$ cat src/rtl/sixteen_bit_serial_incrementer.sv
// Bit-serial 16-bit incrementer: b = a + 1, one bit per clock through a
// single half-adder cell and a carry flop.
// Ports:
//   clk   - rising-edge clock
//   rst   - asynchronous active-high reset
//   start - request, sampled only while idle
//   a     - 16-bit operand, captured on the accepting edge
//   busy  - high while an operation is in progress
//   done  - one-cycle pulse, b valid with it
//   b     - {carry_out, sum[15:0]}, held until the next completion
module sixteen_bit_serial_incrementer (
    input  logic        clk,
    input  logic        rst,
    input  logic        start,
    input  logic [15:0] a,
    output logic        busy,
    output logic        done,
    output logic [16:0] b
);

    typedef enum logic {IDLE, BUSY} state_t;

    state_t      state_q, state_d;
    logic [15:0] sr_q, sr_d;
    logic [15:0] res_q, res_d;
    logic        cy_q, cy_d;
    logic [3:0]  cnt_q, cnt_d;
    logic        busy_q, busy_d;
    logic        done_q, done_d;
    logic [16:0] b_q, b_d;

    // Half-adder cell: sum and carry for the current bit.
    logic s;
    logic c;

    assign s = sr_q[0] ^ cy_q;
    assign c = sr_q[0] & cy_q;

    always_comb begin
        state_d = state_q;
        sr_d    = sr_q;
        res_d   = res_q;
        cy_d    = cy_q;
        cnt_d   = cnt_q;
        busy_d  = busy_q;
        done_d  = 1'b0;
        b_d     = b_q;
        unique case (state_q)
            IDLE: begin
                if (start) begin
                    sr_d    = a;
                    // The +1 enters as the initial carry.
                    cy_d    = 1'b1;
                    cnt_d   = 4'd0;
                    res_d   = 16'h0000;
                    busy_d  = 1'b1;
                    state_d = BUSY;
                end
            end
            BUSY: begin
                cy_d  = c;
                sr_d  = {1'b0, sr_q[15:1]};
                res_d = {s, res_q[15:1]};
                cnt_d = cnt_q + 4'd1;
                // Fixed latency: always run all 16 bits.
                if (cnt_q == 4'd15) begin
                    b_d     = {c, s, res_q[15:1]};
                    done_d  = 1'b1;
                    busy_d  = 1'b0;
                    state_d = IDLE;
                end
            end
            default: begin
                state_d = IDLE;
                busy_d  = 1'b0;
            end
        endcase
    end

    always_ff @(posedge clk or posedge rst) begin
        if (rst) begin
            state_q <= IDLE;
            sr_q    <= 16'h0000;
            res_q   <= 16'h0000;
            cy_q    <= 1'b0;
            cnt_q   <= 4'd0;
            busy_q  <= 1'b0;
            done_q  <= 1'b0;
            b_q     <= 17'h00000;
        end else begin
            state_q <= state_d;
            sr_q    <= sr_d;
            res_q   <= res_d;
            cy_q    <= cy_d;
            cnt_q   <= cnt_d;
            busy_q  <= busy_d;
            done_q  <= done_d;
            b_q     <= b_d;
        end
    end

    assign busy = busy_q;
    assign done = done_q;
    assign b    = b_q;

endmodule

$ cat config.mk
export PLATFORM = ihp-sg13g2
export DESIGN_NAME = sixteen_bit_serial_incrementer
export DESIGN_NICKNAME = d
export VERILOG_FILES = /design/src/rtl/sixteen_bit_serial_incrementer.sv
export SDC_FILE = /design/constraint.sdc
export NUM_CORES = 1
export LEC_CHECK = 0
export BUFFER_PORTS_ARGS = -buffer_cell sg13g2_buf_2
export CAP_MARGIN = 20
export CORE_MARGIN = 24
export CORE_UTILIZATION = 38
export DETAILED_ROUTE_END_ITERATION = 6
export GPL_TIMING_DRIVEN = 0
export SLEW_MARGIN = 10
export SYNTH_ARGS = -nofsm -noshare
export SYNTH_HDL_FRONTEND = slang
export SYNTH_SLANG_ARGS = --single-unit
$ cat constraint.sdc
create_clock -name clk -period 2 [get_ports clk]
set_clock_uncertainty 0.05 [all_clocks]
set_input_delay 0.4 -clock clk [delete_from_list [all_inputs] [get_ports clk]]
set_output_delay 0.4 -clock clk [all_outputs]
set_load 0.005 [all_outputs]
==> results of run 1 <==
-- critical path, cell delays in order (launching register included) --
cell             delay [ns]
sg13g2_dfrbpq_1        0.20
sg13g2_buf_8           0.07
sg13g2_buf_1           0.14
sg13g2_and4_1          0.21
sg13g2_and2_2          0.13
sg13g2_buf_8           0.08
sg13g2_buf_1           0.21
sg13g2_mux2_1          0.21
-- kinds of logic after synthesis --
kind of cell | count (synthesis) | synth area share (%)
simple gates | 74 | 13.5
flops | 56 | 63.1
mux | 18 | 7.51
buf+inv | 18 | 4.13
xor+xnor | 1 | 0.334
compound gates | 54 | 11.4
-- report_power, final --
group	internal [W]	total, W	switching [W]
clock	0.000166	0.000394	0.000227
sequential	0.00206	0.00221	0.000149
combinational	0.000334	0.000622	0.000288
total	0.00256	0.00323	0.000665
-- state kept, by name (all words and copies together), names as in the netlist --
register  cells
done          1
cnt_q         4
res_q        15
sr_q         16
busy          1
state_q       1
b            17
cy_q          1
-- metrics by stage --
| step | TNS (ns) | instances | setup WS [ns] | hold slack (ns) | cell area [um^2] |
|---|---|---|---|---|---|
| after floorplan | 0 | 221 | 0.361 | 0.210 | 4350 |
| after global placement | -4.61 | 257 | -0.0965 | 0.217 | 4680 |
| after detailed placement | 0 | 280 | 0.577 | 0.224 | 4840 |
| after CTS | 0 | 289 | 0.583 | 0.238 | 4970 |
| after global routing | 0 | 289 | 0.480 | 0.257 | 4970 |
| final | 0 | 289 | 0.590 | 0.235 | 4970 |
-- final cells by class --
class,count,share of cell area (%)
buffer,15,3.28
clock buffer,9,2.63
inverter,3,0.328
multi-input combinational,147,28.7
sequential,56,55.2
timing repair buffer,59,9.92
-- placed cells by master (no fill, tap or decap) --
master	count
sg13g2_dfrbpq_1	56
sg13g2_nand2_1	48
sg13g2_buf_2	39
sg13g2_o21ai_1	34
sg13g2_buf_1	32
sg13g2_a21oi_1	18
sg13g2_mux2_1	18
sg13g2_nor2b_1	16
sg13g2_buf_4	9
sg13g2_buf_8	3
sg13g2_nor2_1	3
sg13g2_inv_1	3
sg13g2_a21o_1	2
sg13g2_nand2b_1	2
sg13g2_and4_1	1
sg13g2_and2_2	1
sg13g2_xor2_1	1
sg13g2_nand4_1	1
sg13g2_and2_1	1
sg13g2_nand3_1	1
-- per-layer routing --
layer / track usage [%] / vias to the layer above / share of wire, %
Metal1: - / 927 / -
Metal2: 10.4 / 788 / 50
Metal3: 7.94 / 14 / 49
Metal4: 0 / 3 / 1.1
Metal5: 0 / - / 0.20
-- worst paths after layout --
kind,start,slack (ns),end,cells past startpoint
min,sr_q[14]$_DFFE_PP0P_,0.24,sr_q[13]$_DFFE_PP0P_,2
max,state_q$_DFF_PP0_,0.59,b[3]$_DFFE_PP0P_,7
min in group asynchronous,rst,0.51,res_q[9]$_DFFE_PP0P_,3
min reg2reg,sr_q[14]$_DFFE_PP0P_,0.24,sr_q[13]$_DFFE_PP0P_,2
max in group asynchronous,rst,0.85,b[14]$_DFFE_PP0P_,5
max reg2reg,state_q$_DFF_PP0_,0.59,b[3]$_DFFE_PP0P_,7
==> impl_metrics.xml, run 1 <==
<?xml version="1.0" encoding="UTF-8"?>
<metrics>
  <group name="clock_network">
    <metric name="postCtsResizedCells" unit="">0</metric>
    <metric name="tritoncts_num_sinks" unit="">56</metric>
    <metric name="clk-insertion-delay-late" unit="ns">0.24</metric>
    <metric name="cts_buffers" unit="">9</metric>
    <metric name="cts.clk_slew.worst_paths" unit="ns">0.05</metric>
    <metric name="cts-hold-fix-buffers" unit="">0</metric>
    <metric name="tritoncts_clock_tree" unit="">done</metric>
    <metric name="htreeDepth" unit="">3</metric>
    <metric name="clock_tree.buffer_depth" unit="">2</metric>
    <metric name="cts_setup_buffers" unit="">0</metric>
    <metric name="clock_tree.root_cell" unit="">sg13g2_buf_4</metric>
  </group>
  <group name="place">
    <metric name="gp_congestion" unit="">0.507</metric>
    <metric name="placement.io_buffers" unit="">36</metric>
    <metric name="post-dp-hpwl" unit="um">5810</metric>
  </group>
  <group name="routing">
    <metric name="route.final.wire_length" unit="um">7580</metric>
    <metric name="detail_route.vias_per_cell" unit="">5.99</metric>
    <metric name="dr_drc_count" unit="">0</metric>
    <metric name="drtPass1Iterations" unit="">4</metric>
    <metric name="routed-wl-metal3" unit="um">3710</metric>
    <metric name="drt.antenna.violating_nets" unit="">0</metric>
    <metric name="metal2Wirelength" unit="um">3760</metric>
    <metric name="wl_per_cell" unit="um">26.2</metric>
    <metric name="detailroute.via_count" unit="">1732</metric>
    <metric name="wl_metal4" unit="um">85</metric>
    <metric name="detail_route.iter0.violations" unit="">62</metric>
  </group>
  <group name="floorplan">
    <metric name="die_height" unit="um">155</metric>
    <metric name="ios" unit="">38</metric>
    <metric name="area_of_the_core" unit="mm^2">0.0109</metric>
    <metric name="initial_core_util" unit="%">40.0</metric>
    <metric name="design.die.area" unit="mm^2">0.0240</metric>
    <metric name="num_tap_cells" unit="">0</metric>
    <metric name="chipWidth" unit="um">155</metric>
    <metric name="rows" unit="">27</metric>
  </group>
  <group name="finish">
    <metric name="final-seq-area" unit="mm^2">0.00274</metric>
    <metric name="layout.core_utilization" unit="%">45.7</metric>
    <metric name="num-nets-final" unit="">310</metric>
    <metric name="flow.area_growth_from_synthesis" unit="%">14.4</metric>
    <metric name="multi_input_combinational_cell_area" unit="mm^2">0.00143</metric>
    <metric name="antenna_cells_inserted" unit="">0</metric>
    <metric name="num-fill-cells" unit="">649</metric>
    <metric name="final_layout_size_suffix_gt1_share" unit="%">18.0</metric>
  </group>
  <group name="yosys">
    <metric name="synth_area_leaders" unit="">sg13g2_dfrbpq_1 63%, sg13g2_nand2_1 8.0%, sg13g2_mux2_1 7.5%</metric>
    <metric name="postSynthAreaPerCell" unit="um^2">19.7</metric>
    <metric name="synth.cell_area" unit="mm^2">0.00435</metric>
    <metric name="synthDominantCellAreaShare" unit="%">63.1</metric>
    <metric name="postSynthCellCount" unit="">221</metric>
    <metric name="ys_ff_latch" unit="">56</metric>
    <metric name="synth.yosys.seq_area_share" unit="%">63.1</metric>
    <metric name="synth_fp_nets" unit="">240</metric>
    <metric name="yosys_warnings" unit="">1</metric>
    <metric name="yosys_most_used_dff" unit="">sg13g2_dfrbpq_1</metric>
    <metric name="yosys.area.top_type" unit="">sg13g2_dfrbpq_1</metric>
    <metric name="netlist-cell-type-count" unit="">19</metric>
    <metric name="top_count_cell_post_synth" unit="">sg13g2_dfrbpq_1</metric>
    <metric name="synthTopCellsByCount" unit="">56 x sg13g2_dfrbpq_1, 48 x sg13g2_nand2_1, 34 x sg13g2_o21ai_1</metric>
  </group>
  <group name="global_routing">
    <metric name="grt_start_max_net_pins" unit="">9</metric>
    <metric name="via_count_of_the_first_global_routing_pass" unit="">1857</metric>
    <metric name="grt_first_pass_wirelength" unit="um">12000</metric>
    <metric name="overall_routing_resource_usage" unit="%">4.53</metric>
    <metric name="grt_remaining_overflow" unit="">0</metric>
    <metric name="grt_antenna_before_repair" unit="">0</metric>
  </group>
  <group name="worst_hold_path">
    <metric name="holdCritPathClass" unit="">register to register</metric>
  </group>
  <group name="timing">
    <metric name="fin_crit" unit="ns">1.41</metric>
    <metric name="drv_fanout" unit="">0</metric>
    <metric name="timing.final.crit_share" unit="%">70.5</metric>
    <metric name="clock.fmax" unit="GHz">0.709</metric>
    <metric name="grt_setup_unrepaired" unit="">no</metric>
    <metric name="finalMaxSlewViolations" unit="">0</metric>
    <metric name="hold_viol_final" unit="">0</metric>
    <metric name="timing.final.setup_violations" unit="">0</metric>
    <metric name="worst_pin_slew" unit="ns">0.239</metric>
    <metric name="timing.max_slew.rel_slack" unit="%">90.5</metric>
  </group>
  <group name="power">
    <metric name="total_power" unit="W">0.00323</metric>
    <metric name="vdd_ir_drop_max" unit="uV">8990</metric>
    <metric name="static-leakage-power" unit="nW">392</metric>
    <metric name="powerDensity" unit="mW/mm^2">649</metric>
  </group>
  <group name="critical_path">
    <metric name="critical_path_peak_fanout" unit="">8</metric>
    <metric name="worstSetupEndpointType" unit="">register</metric>
    <metric name="worst_setup_sp_type" unit="">register</metric>
    <metric name="crit_type" unit="">register to register</metric>
    <metric name="crit_arrival" unit="ns">1.48</metric>
    <metric name="critical_path_required" unit="ns">2.07</metric>
  </group>
  <group name="run">
    <metric name="cap_viol_max_count" unit="">0</metric>
  </group>
  <group name="run_status">
    <metric name="outcome" unit="">complete, no violations</metric>
  </group>
</metrics>
No activity file was read; power rests on OpenSTA's default activity.
==> run 2: changes to the inputs <==
ABC_AREA = 1   (was unset)
clock period = 1.25 ns   (was 2 ns; I/O delays follow)
==> impl_metrics.xml, run 2 <==
<?xml version="1.0" encoding="UTF-8"?>
<metrics>
  <group name="run_status">
    <metric name="outcome" unit="">complete, no violations</metric>
  </group>
  <group name="critical_path">
    <metric name="path_buf_inv" unit="">5</metric>
    <metric name="worst_setup_sp_type" unit="">register</metric>
    <metric name="rr_endpoint" unit="">b[4]$_DFFE_PP0P_</metric>
    <metric name="crit_arrival" unit="ns">1.21</metric>
    <metric name="ff2ff_setup_slack" unit="ns">0.12</metric>
    <metric name="path_cells" unit="">buf_8 -&gt; buf_4 -&gt; nand2_2 -&gt; nor2_2 -&gt; buf_8 -&gt; nand2_2 -&gt; buf_4 -&gt; buf_2 -&gt; nand2_1 -&gt; nand2_1</metric>
    <metric name="crit_type" unit="">register to register</metric>
    <metric name="critPathTopFamily" unit="">buffers and inverters</metric>
    <metric name="timing.critical_path.slowest_cell_delay" unit="ns">0.20</metric>
    <metric name="critical_path_peak_fanout" unit="">8</metric>
    <metric name="critPathSlowestCell" unit="">sg13g2_dfrbpq_1</metric>
    <metric name="worst_reg2reg_path_depth" unit="">10</metric>
    <metric name="worstSetupStartpoint" unit="">state_q$_DFF_PP0_</metric>
    <metric name="critical_path_required" unit="ns">1.32</metric>
    <metric name="worstSetupEndpointType" unit="">register</metric>
    <metric name="timing.rr.start" unit="">state_q$_DFF_PP0_</metric>
  </group>
  <group name="yosys">
    <metric name="synth.yosys.seq_area_share" unit="%">64.4</metric>
    <metric name="yosys_warnings" unit="">1</metric>
    <metric name="synth_fp_nets" unit="">266</metric>
    <metric name="synthDominantCellAreaShare" unit="%">64.4</metric>
    <metric name="synth.cell_area" unit="mm^2">0.00426</metric>
    <metric name="yosys.area.top_type" unit="">sg13g2_dfrbpq_1</metric>
    <metric name="netlist-cell-type-count" unit="">18</metric>
    <metric name="postSynthCellCount" unit="">247</metric>
    <metric name="yosys_most_used_dff" unit="">sg13g2_dfrbpq_1</metric>
    <metric name="ys_ff_latch" unit="">56</metric>
    <metric name="synthTopCellsByCount" unit="">100 x sg13g2_nand2_1, 56 x sg13g2_dfrbpq_1, 32 x sg13g2_nand3_1</metric>
    <metric name="synth_area_leaders" unit="">sg13g2_dfrbpq_1 64%, sg13g2_nand2_1 17%, sg13g2_nand3_1 6.8%</metric>
    <metric name="postSynthAreaPerCell" unit="um^2">17.3</metric>
    <metric name="top_count_cell_post_synth" unit="">sg13g2_nand2_1</metric>
  </group>
  <group name="global_routing">
    <metric name="via_count_of_the_first_global_routing_pass" unit="">1856</metric>
    <metric name="grt_first_pass_wirelength" unit="um">11600</metric>
    <metric name="grt_start_max_net_pins" unit="">9</metric>
    <metric name="grt_antenna_before_repair" unit="">0</metric>
    <metric name="grt_remaining_overflow" unit="">0</metric>
    <metric name="overall_routing_resource_usage" unit="%">4.39</metric>
  </group>
  <group name="floorplan">
    <metric name="rows" unit="">27</metric>
    <metric name="die_height" unit="um">154</metric>
    <metric name="initial_core_util" unit="%">39.5</metric>
    <metric name="area_of_the_core" unit="mm^2">0.0108</metric>
    <metric name="design.die.area" unit="mm^2">0.0237</metric>
    <metric name="num_tap_cells" unit="">0</metric>
    <metric name="ios" unit="">38</metric>
    <metric name="chipWidth" unit="um">154</metric>
  </group>
  <group name="finish">
    <metric name="final_layout_size_suffix_gt1_share" unit="%">20.5</metric>
    <metric name="num-fill-cells" unit="">658</metric>
    <metric name="max_ffs_per_register" unit="">17</metric>
    <metric name="final_common_cell" unit="">sg13g2_nand2_1</metric>
    <metric name="mostFrequentLayoutCells" unit="">100 x sg13g2_nand2_1, 56 x sg13g2_dfrbpq_1, 41 x sg13g2_buf_2</metric>
    <metric name="num-nets-final" unit="">338</metric>
    <metric name="antenna_cells_inserted" unit="">0</metric>
    <metric name="flow.area_growth_from_synthesis" unit="%">16.4</metric>
  </group>
  <group name="power">
    <metric name="power.share.switching" unit="%">23.4</metric>
    <metric name="power.net_switching" unit="W">0.00131</metric>
    <metric name="powerDensity" unit="mW/mm^2">1130</metric>
    <metric name="power.clock.fraction" unit="%">11.0</metric>
    <metric name="total_power" unit="W">0.00562</metric>
    <metric name="vdd_ir_drop_max" unit="uV">13100</metric>
    <metric name="combinationalPowerShare" unit="%">23.6</metric>
    <metric name="p_seq_share" unit="%">65.4</metric>
    <metric name="static-leakage-power" unit="nW">385</metric>
    <metric name="power_report.internal_total" unit="W">0.00430</metric>
  </group>
  <group name="routing">
    <metric name="detail_route.vias_per_cell" unit="">5.50</metric>
    <metric name="wl_per_cell" unit="um">23.4</metric>
    <metric name="route.final.wire_length" unit="um">7410</metric>
    <metric name="detail_route.iter0.violations" unit="">75</metric>
    <metric name="drtPass1Iterations" unit="">4</metric>
    <metric name="dr_drc_count" unit="">0</metric>
    <metric name="detailroute.via_count" unit="">1745</metric>
    <metric name="drt.antenna.violating_nets" unit="">0</metric>
  </group>
  <group name="timing">
    <metric name="clock.fmax" unit="GHz">0.882</metric>
    <metric name="timing.final.setup_violations" unit="">0</metric>
    <metric name="timing.max_slew.rel_slack" unit="%">87.1</metric>
    <metric name="hold_viol_final" unit="">0</metric>
    <metric name="timing.final.crit_share" unit="%">90.7</metric>
    <metric name="fin_worst_hold_slack" unit="ns">0.145</metric>
    <metric name="worst_pin_slew" unit="ns">0.323</metric>
    <metric name="finalMaxSlewViolations" unit="">0</metric>
    <metric name="fin_crit" unit="ns">1.13</metric>
    <metric name="drv_fanout" unit="">0</metric>
    <metric name="final.setup.tns" unit="ns">0</metric>
    <metric name="grt_setup_unrepaired" unit="">no</metric>
  </group>
  <group name="run">
    <metric name="cap_viol_max_count" unit="">0</metric>
  </group>
  <group name="worst_hold_path">
    <metric name="min_delay_path_depth" unit="">3</metric>
    <metric name="timing.hold.worst_endpoint" unit="">sr_q[15]$_DFFE_PP0P_</metric>
    <metric name="holdCritPathClass" unit="">input pin to register</metric>
    <metric name="worstHoldStart" unit="">a[15]</metric>
  </group>
  <group name="clock_network">
    <metric name="clk-insertion-delay-late" unit="ns">0.23</metric>
    <metric name="htreeDepth" unit="">3</metric>
    <metric name="cts_buffers" unit="">9</metric>
    <metric name="tritoncts_clock_tree" unit="">done</metric>
    <metric name="clock_tree.root_cell" unit="">sg13g2_buf_4</metric>
    <metric name="clock_tree.buffer_depth" unit="">2</metric>
    <metric name="cts-hold-fix-buffers" unit="">0</metric>
    <metric name="cts.clk_slew.worst_paths" unit="ns">0.05</metric>
    <metric name="tritoncts_num_sinks" unit="">56</metric>
  </group>
  <group name="place">
    <metric name="gp_congestion" unit="">0.478</metric>
    <metric name="placement.io_buffers" unit="">37</metric>
    <metric name="post-dp-hpwl" unit="um">5590</metric>
  </group>
</metrics>
-- run 2: final cells by class --
type	count	area, um^2	share of cell area (%)
clock buffer	9	131	2.63
inverter	16	92.5	1.87
buffer	10	102	2.05
multi-input combinational	165	1330	26.7
sequential	56	2740	55.3
timing repair buffer	61	566	11.4
-- run 2: worst max-delay path by stage --
stage | to | slack (ns) | cells after the start
6_report | b[4]$_DFFE_PP0P_ | 0.12 | 10
5_1_grt | b[4]$_DFFE_PP0P_ | 0.03 | 10
4_1_cts | b[5]$_DFFE_PP0P_ | 0.005 | 9
3_5_place_dp | sr_q[14]$_DFFE_PP0P_ | -0.32 | 10
3_3_place_gp | b[12]$_DFFE_PP0P_ | -0.002 | 2
2_1_floorplan | b[0]$_DFFE_PP0P_ | 0.26 | 1
-- run 2: through the flow --
step,setup WS [ns],util [%],instances,cell area [um^2]
detailed placement,-0.321,44.1,305,4750
finish,0.116,46.0,317,4960
global route,0.0255,46.0,317,4960
CTS,0.00472,45.7,316,4930
floorplan,0.260,-,247,4260
global placement,-0.00159,42.7,284,4600
-- run 2: what timing repair did --
action                     4_1_cts  5_1_grt
pin swaps                        1        1
setup endpoints to repair       34       23
gates resized for setup          9        4
setup buffers                    2        1
-- run 2: kinds of logic after synthesis --
group           count (synthesis)  share of synthesized area (%)
flops                          56                           64.4
simple gates                  142                           26.1
buf+inv                        26                           4.51
xor+xnor                        1                          0.341
compound gates                 22                           4.72
-- run 2: metal layers --
layer | global-route usage (%) | vias up | routed length, um
Metal4 | 0 | 0 | 46
Metal2 | 10.2 | 754 | 3790
Metal3 | 7.64 | 12 | 3570
Metal5 | 0 | - | 0
Metal1 | - | 979 | -
-- run 2: power by group through the flow --
stage	Clock, W	Combinational, W	Sequential, W
after floorplan	0	0.000750	0.00367
after global routing	0.000710	0.00151	0.00373
final	0.000618	0.00132	0.00367
after CTS	0.000640	0.00132	0.00368
after global placement	0	0.00115	0.00370
after detailed placement	0	0.00126	0.00371
-- run 2: worst min-delay path, cell delays in order --
cell and delay [ns]:
sg13g2_buf_2 0.06, sg13g2_inv_1 0.03, sg13g2_o21ai_1 0.06
==> run 3: changes to the inputs <==
CORE_UTILIZATION = 50   (was 38)
PLACE_DENSITY = 0.77   (was unset)
==> impl_metrics.xml, run 3 (synthesis gave the netlist of run 2 again) <==
<?xml version="1.0" encoding="UTF-8"?>
<metrics>
  <group name="routing">
    <metric name="wl_metal4" unit="um">82</metric>
    <metric name="metal2Wirelength" unit="um">3900</metric>
    <metric name="detail_route.vias_per_cell" unit="">5.54</metric>
    <metric name="routed.top_layer" unit="">Metal4</metric>
    <metric name="routed-wl-metal3" unit="um">3470</metric>
    <metric name="detailroute.via_count" unit="">1777</metric>
    <metric name="route.final.wire_length" unit="um">7450</metric>
    <metric name="drtPass1Iterations" unit="">4</metric>
    <metric name="detail_route.iter0.violations" unit="">107</metric>
    <metric name="wl_per_cell" unit="um">23.2</metric>
    <metric name="dr_drc_count" unit="">0</metric>
    <metric name="drt.antenna.violating_nets" unit="">0</metric>
  </group>
  <group name="floorplan">
    <metric name="initial_core_util" unit="%">53.2</metric>
    <metric name="rows" unit="">23</metric>
    <metric name="die_height" unit="um">140</metric>
    <metric name="num_tap_cells" unit="">0</metric>
    <metric name="design.die.area" unit="mm^2">0.0197</metric>
    <metric name="ios" unit="">38</metric>
    <metric name="chipWidth" unit="um">140</metric>
    <metric name="area_of_the_core" unit="mm^2">0.00801</metric>
  </group>
  <group name="critical_path">
    <metric name="crit_type" unit="">register to register</metric>
    <metric name="timing.rr.start" unit="">state_q$_DFF_PP0_</metric>
    <metric name="critPathSlowestCell" unit="">sg13g2_dfrbpq_1</metric>
    <metric name="rr_endpoint" unit="">b[3]$_DFFE_PP0P_</metric>
    <metric name="worst_setup_sp_type" unit="">register</metric>
    <metric name="ff2ff_setup_slack" unit="ns">0.09</metric>
    <metric name="worstSetupEndpointType" unit="">register</metric>
    <metric name="crit_arrival" unit="ns">1.23</metric>
    <metric name="path_cells" unit="">buf_8 -&gt; buf_4 -&gt; nand2_2 -&gt; nor2_2 -&gt; buf_8 -&gt; buf_2 -&gt; buf_2 -&gt; nand3_1 -&gt; nand2_1</metric>
    <metric name="critical_path_peak_fanout" unit="">8</metric>
    <metric name="worst_reg2reg_path_depth" unit="">9</metric>
    <metric name="timing.critical_path.slowest_cell_delay" unit="ns">0.20</metric>
    <metric name="critical_path_required" unit="ns">1.32</metric>
  </group>
  <group name="finish">
    <metric name="num-fill-cells" unit="">419</metric>
    <metric name="antenna_cells_inserted" unit="">0</metric>
    <metric name="layout.core_utilization" unit="%">62.2</metric>
    <metric name="num-nets-final" unit="">342</metric>
    <metric name="max_ffs_per_register" unit="">17</metric>
    <metric name="post_route_non_filler_standard_cell_count" unit="">321</metric>
    <metric name="mostFrequentLayoutCells" unit="">100 x sg13g2_nand2_1, 56 x sg13g2_dfrbpq_1, 43 x sg13g2_buf_2</metric>
    <metric name="flow.area_growth_from_synthesis" unit="%">17.0</metric>
    <metric name="multi_input_combinational_cell_area" unit="mm^2">0.00133</metric>
    <metric name="final-seq-area" unit="mm^2">0.00274</metric>
    <metric name="final_layout_size_suffix_gt1_share" unit="%">20.6</metric>
    <metric name="final_common_cell" unit="">sg13g2_nand2_1</metric>
  </group>
  <group name="timing">
    <metric name="finalWorstSetupSlack" unit="ns">0.0931</metric>
    <metric name="timing.final.setup_violations" unit="">0</metric>
    <metric name="hold_viol_final" unit="">0</metric>
    <metric name="timing.final.crit_share" unit="%">92.6</metric>
    <metric name="clock.fmax" unit="GHz">0.864</metric>
    <metric name="fin_crit" unit="ns">1.16</metric>
    <metric name="timing.max_slew.rel_slack" unit="%">86.2</metric>
    <metric name="finalMaxSlewViolations" unit="">0</metric>
    <metric name="grt_setup_unrepaired" unit="">no</metric>
    <metric name="drv_fanout" unit="">0</metric>
    <metric name="worst_pin_slew" unit="ns">0.346</metric>
  </group>
  <group name="clock_network">
    <metric name="clk-insertion-delay-late" unit="ns">0.24</metric>
    <metric name="clock_tree.root_cell" unit="">sg13g2_buf_4</metric>
    <metric name="cts_buffers" unit="">9</metric>
    <metric name="htreeDepth" unit="">3</metric>
    <metric name="tritoncts_num_sinks" unit="">56</metric>
    <metric name="tritoncts_clock_tree" unit="">done</metric>
    <metric name="clock_tree.buffer_depth" unit="">2</metric>
    <metric name="cts.clk_slew.worst_paths" unit="ns">0.05</metric>
  </group>
  <group name="place">
    <metric name="place.detailed.instances" unit="">305</metric>
    <metric name="post-dp-hpwl" unit="um">5660</metric>
    <metric name="gp_congestion" unit="">0.487</metric>
    <metric name="placement.io_buffers" unit="">37</metric>
    <metric name="placement.setup.worst_slack" unit="ns">-0.326</metric>
  </group>
  <group name="worst_hold_path">
    <metric name="worstHoldStart" unit="">a[4]</metric>
    <metric name="holdCritPathClass" unit="">input pin to register</metric>
    <metric name="min_delay_path_depth" unit="">3</metric>
    <metric name="timing.hold.worst_endpoint" unit="">sr_q[4]$_DFFE_PP0P_</metric>
  </group>
  <group name="run_status">
    <metric name="outcome" unit="">complete, no violations</metric>
  </group>
  <group name="power">
    <metric name="vdd_ir_drop_max" unit="uV">9380</metric>
    <metric name="powerDensity" unit="mW/mm^2">1130</metric>
    <metric name="total_power" unit="W">0.00564</metric>
    <metric name="static-leakage-power" unit="nW">215</metric>
  </group>
  <group name="global_routing">
    <metric name="via_count_of_the_first_global_routing_pass" unit="">1907</metric>
    <metric name="overall_routing_resource_usage" unit="%">5.52</metric>
    <metric name="grt_antenna_before_repair" unit="">0</metric>
    <metric name="grt_first_pass_wirelength" unit="um">12000</metric>
    <metric name="grt_remaining_overflow" unit="">0</metric>
    <metric name="grt_start_max_net_pins" unit="">9</metric>
  </group>
  <group name="run">
    <metric name="cap_viol_max_count" unit="">0</metric>
  </group>
</metrics>
run 3: report_power, final:
group | internal [W] | total (W) | switching (W)
combinational | 0.000604 | 0.00134 | 0.000739
clock | 0.000265 | 0.000617 | 0.000351
sequential | 0.00344 | 0.00368 | 0.000241
run 3: worst max path at each step:
stage                                  from              endpoint  depth (start not counted)
after floorplan                         rst      b[0]$_DFFE_PP0P_                          1
after global placement                  rst     b[12]$_DFFE_PP0P_                          2
after detailed placement  state_q$_DFF_PP0_  sr_q[10]$_DFFE_PP0P_                         10
after CTS                 state_q$_DFF_PP0_      b[3]$_DFFE_PP0P_                          9
after global routing      state_q$_DFF_PP0_      b[3]$_DFFE_PP0P_                          9
final                     state_q$_DFF_PP0_      b[3]$_DFFE_PP0P_                          9
run 3: worst max-delay path, delay by kind of cell, from the launching register on:
kind | cells | cell delay [ns]
and+or+nand+nor | 4 | 0.30
buffers and inverters | 5 | 0.49
DFF | 1 | 0.20
run 3: what timing repair did:
| action | 4_1_cts | 5_1_grt |
|---|---|---|
| pin swaps | 1 | 2 |
| setup endpoints to repair | 42 | 26 |
| gates resized for setup | 9 | 4 |
| hold buffers | 0 | 0 |
| setup buffers | 2 | 5 |
run 3: per-stage QoR:
| step | hold slack [ns] | cell area (um^2) | setup TNS [ns] |
|---|---|---|---|
| after floorplan | 0.218 | 4260 | 0 |
| after global placement | 0.224 | 4600 | 0 |
| after detailed placement | 0.228 | 4750 | -6.47 |
| after CTS | 0.130 | 4930 | 0 |
| after global routing | 0.112 | 4990 | 0 |
| final | 0.137 | 4990 | 0 |
run 3: final cells by class:
type                       count  area share [%]
sequential                    56            55.0
multi-input combinational    165            26.6
timing repair buffer          65            11.9
clock buffer                   9            2.62
buffer                        10            2.04
inverter                      16            1.86
run 3: per-layer routing:
layer	GRT usage, %	up-vias
Metal1	-	980
Metal2	13.9	774
Metal3	8.74	23
Metal4	0	0
Metal5	0	-
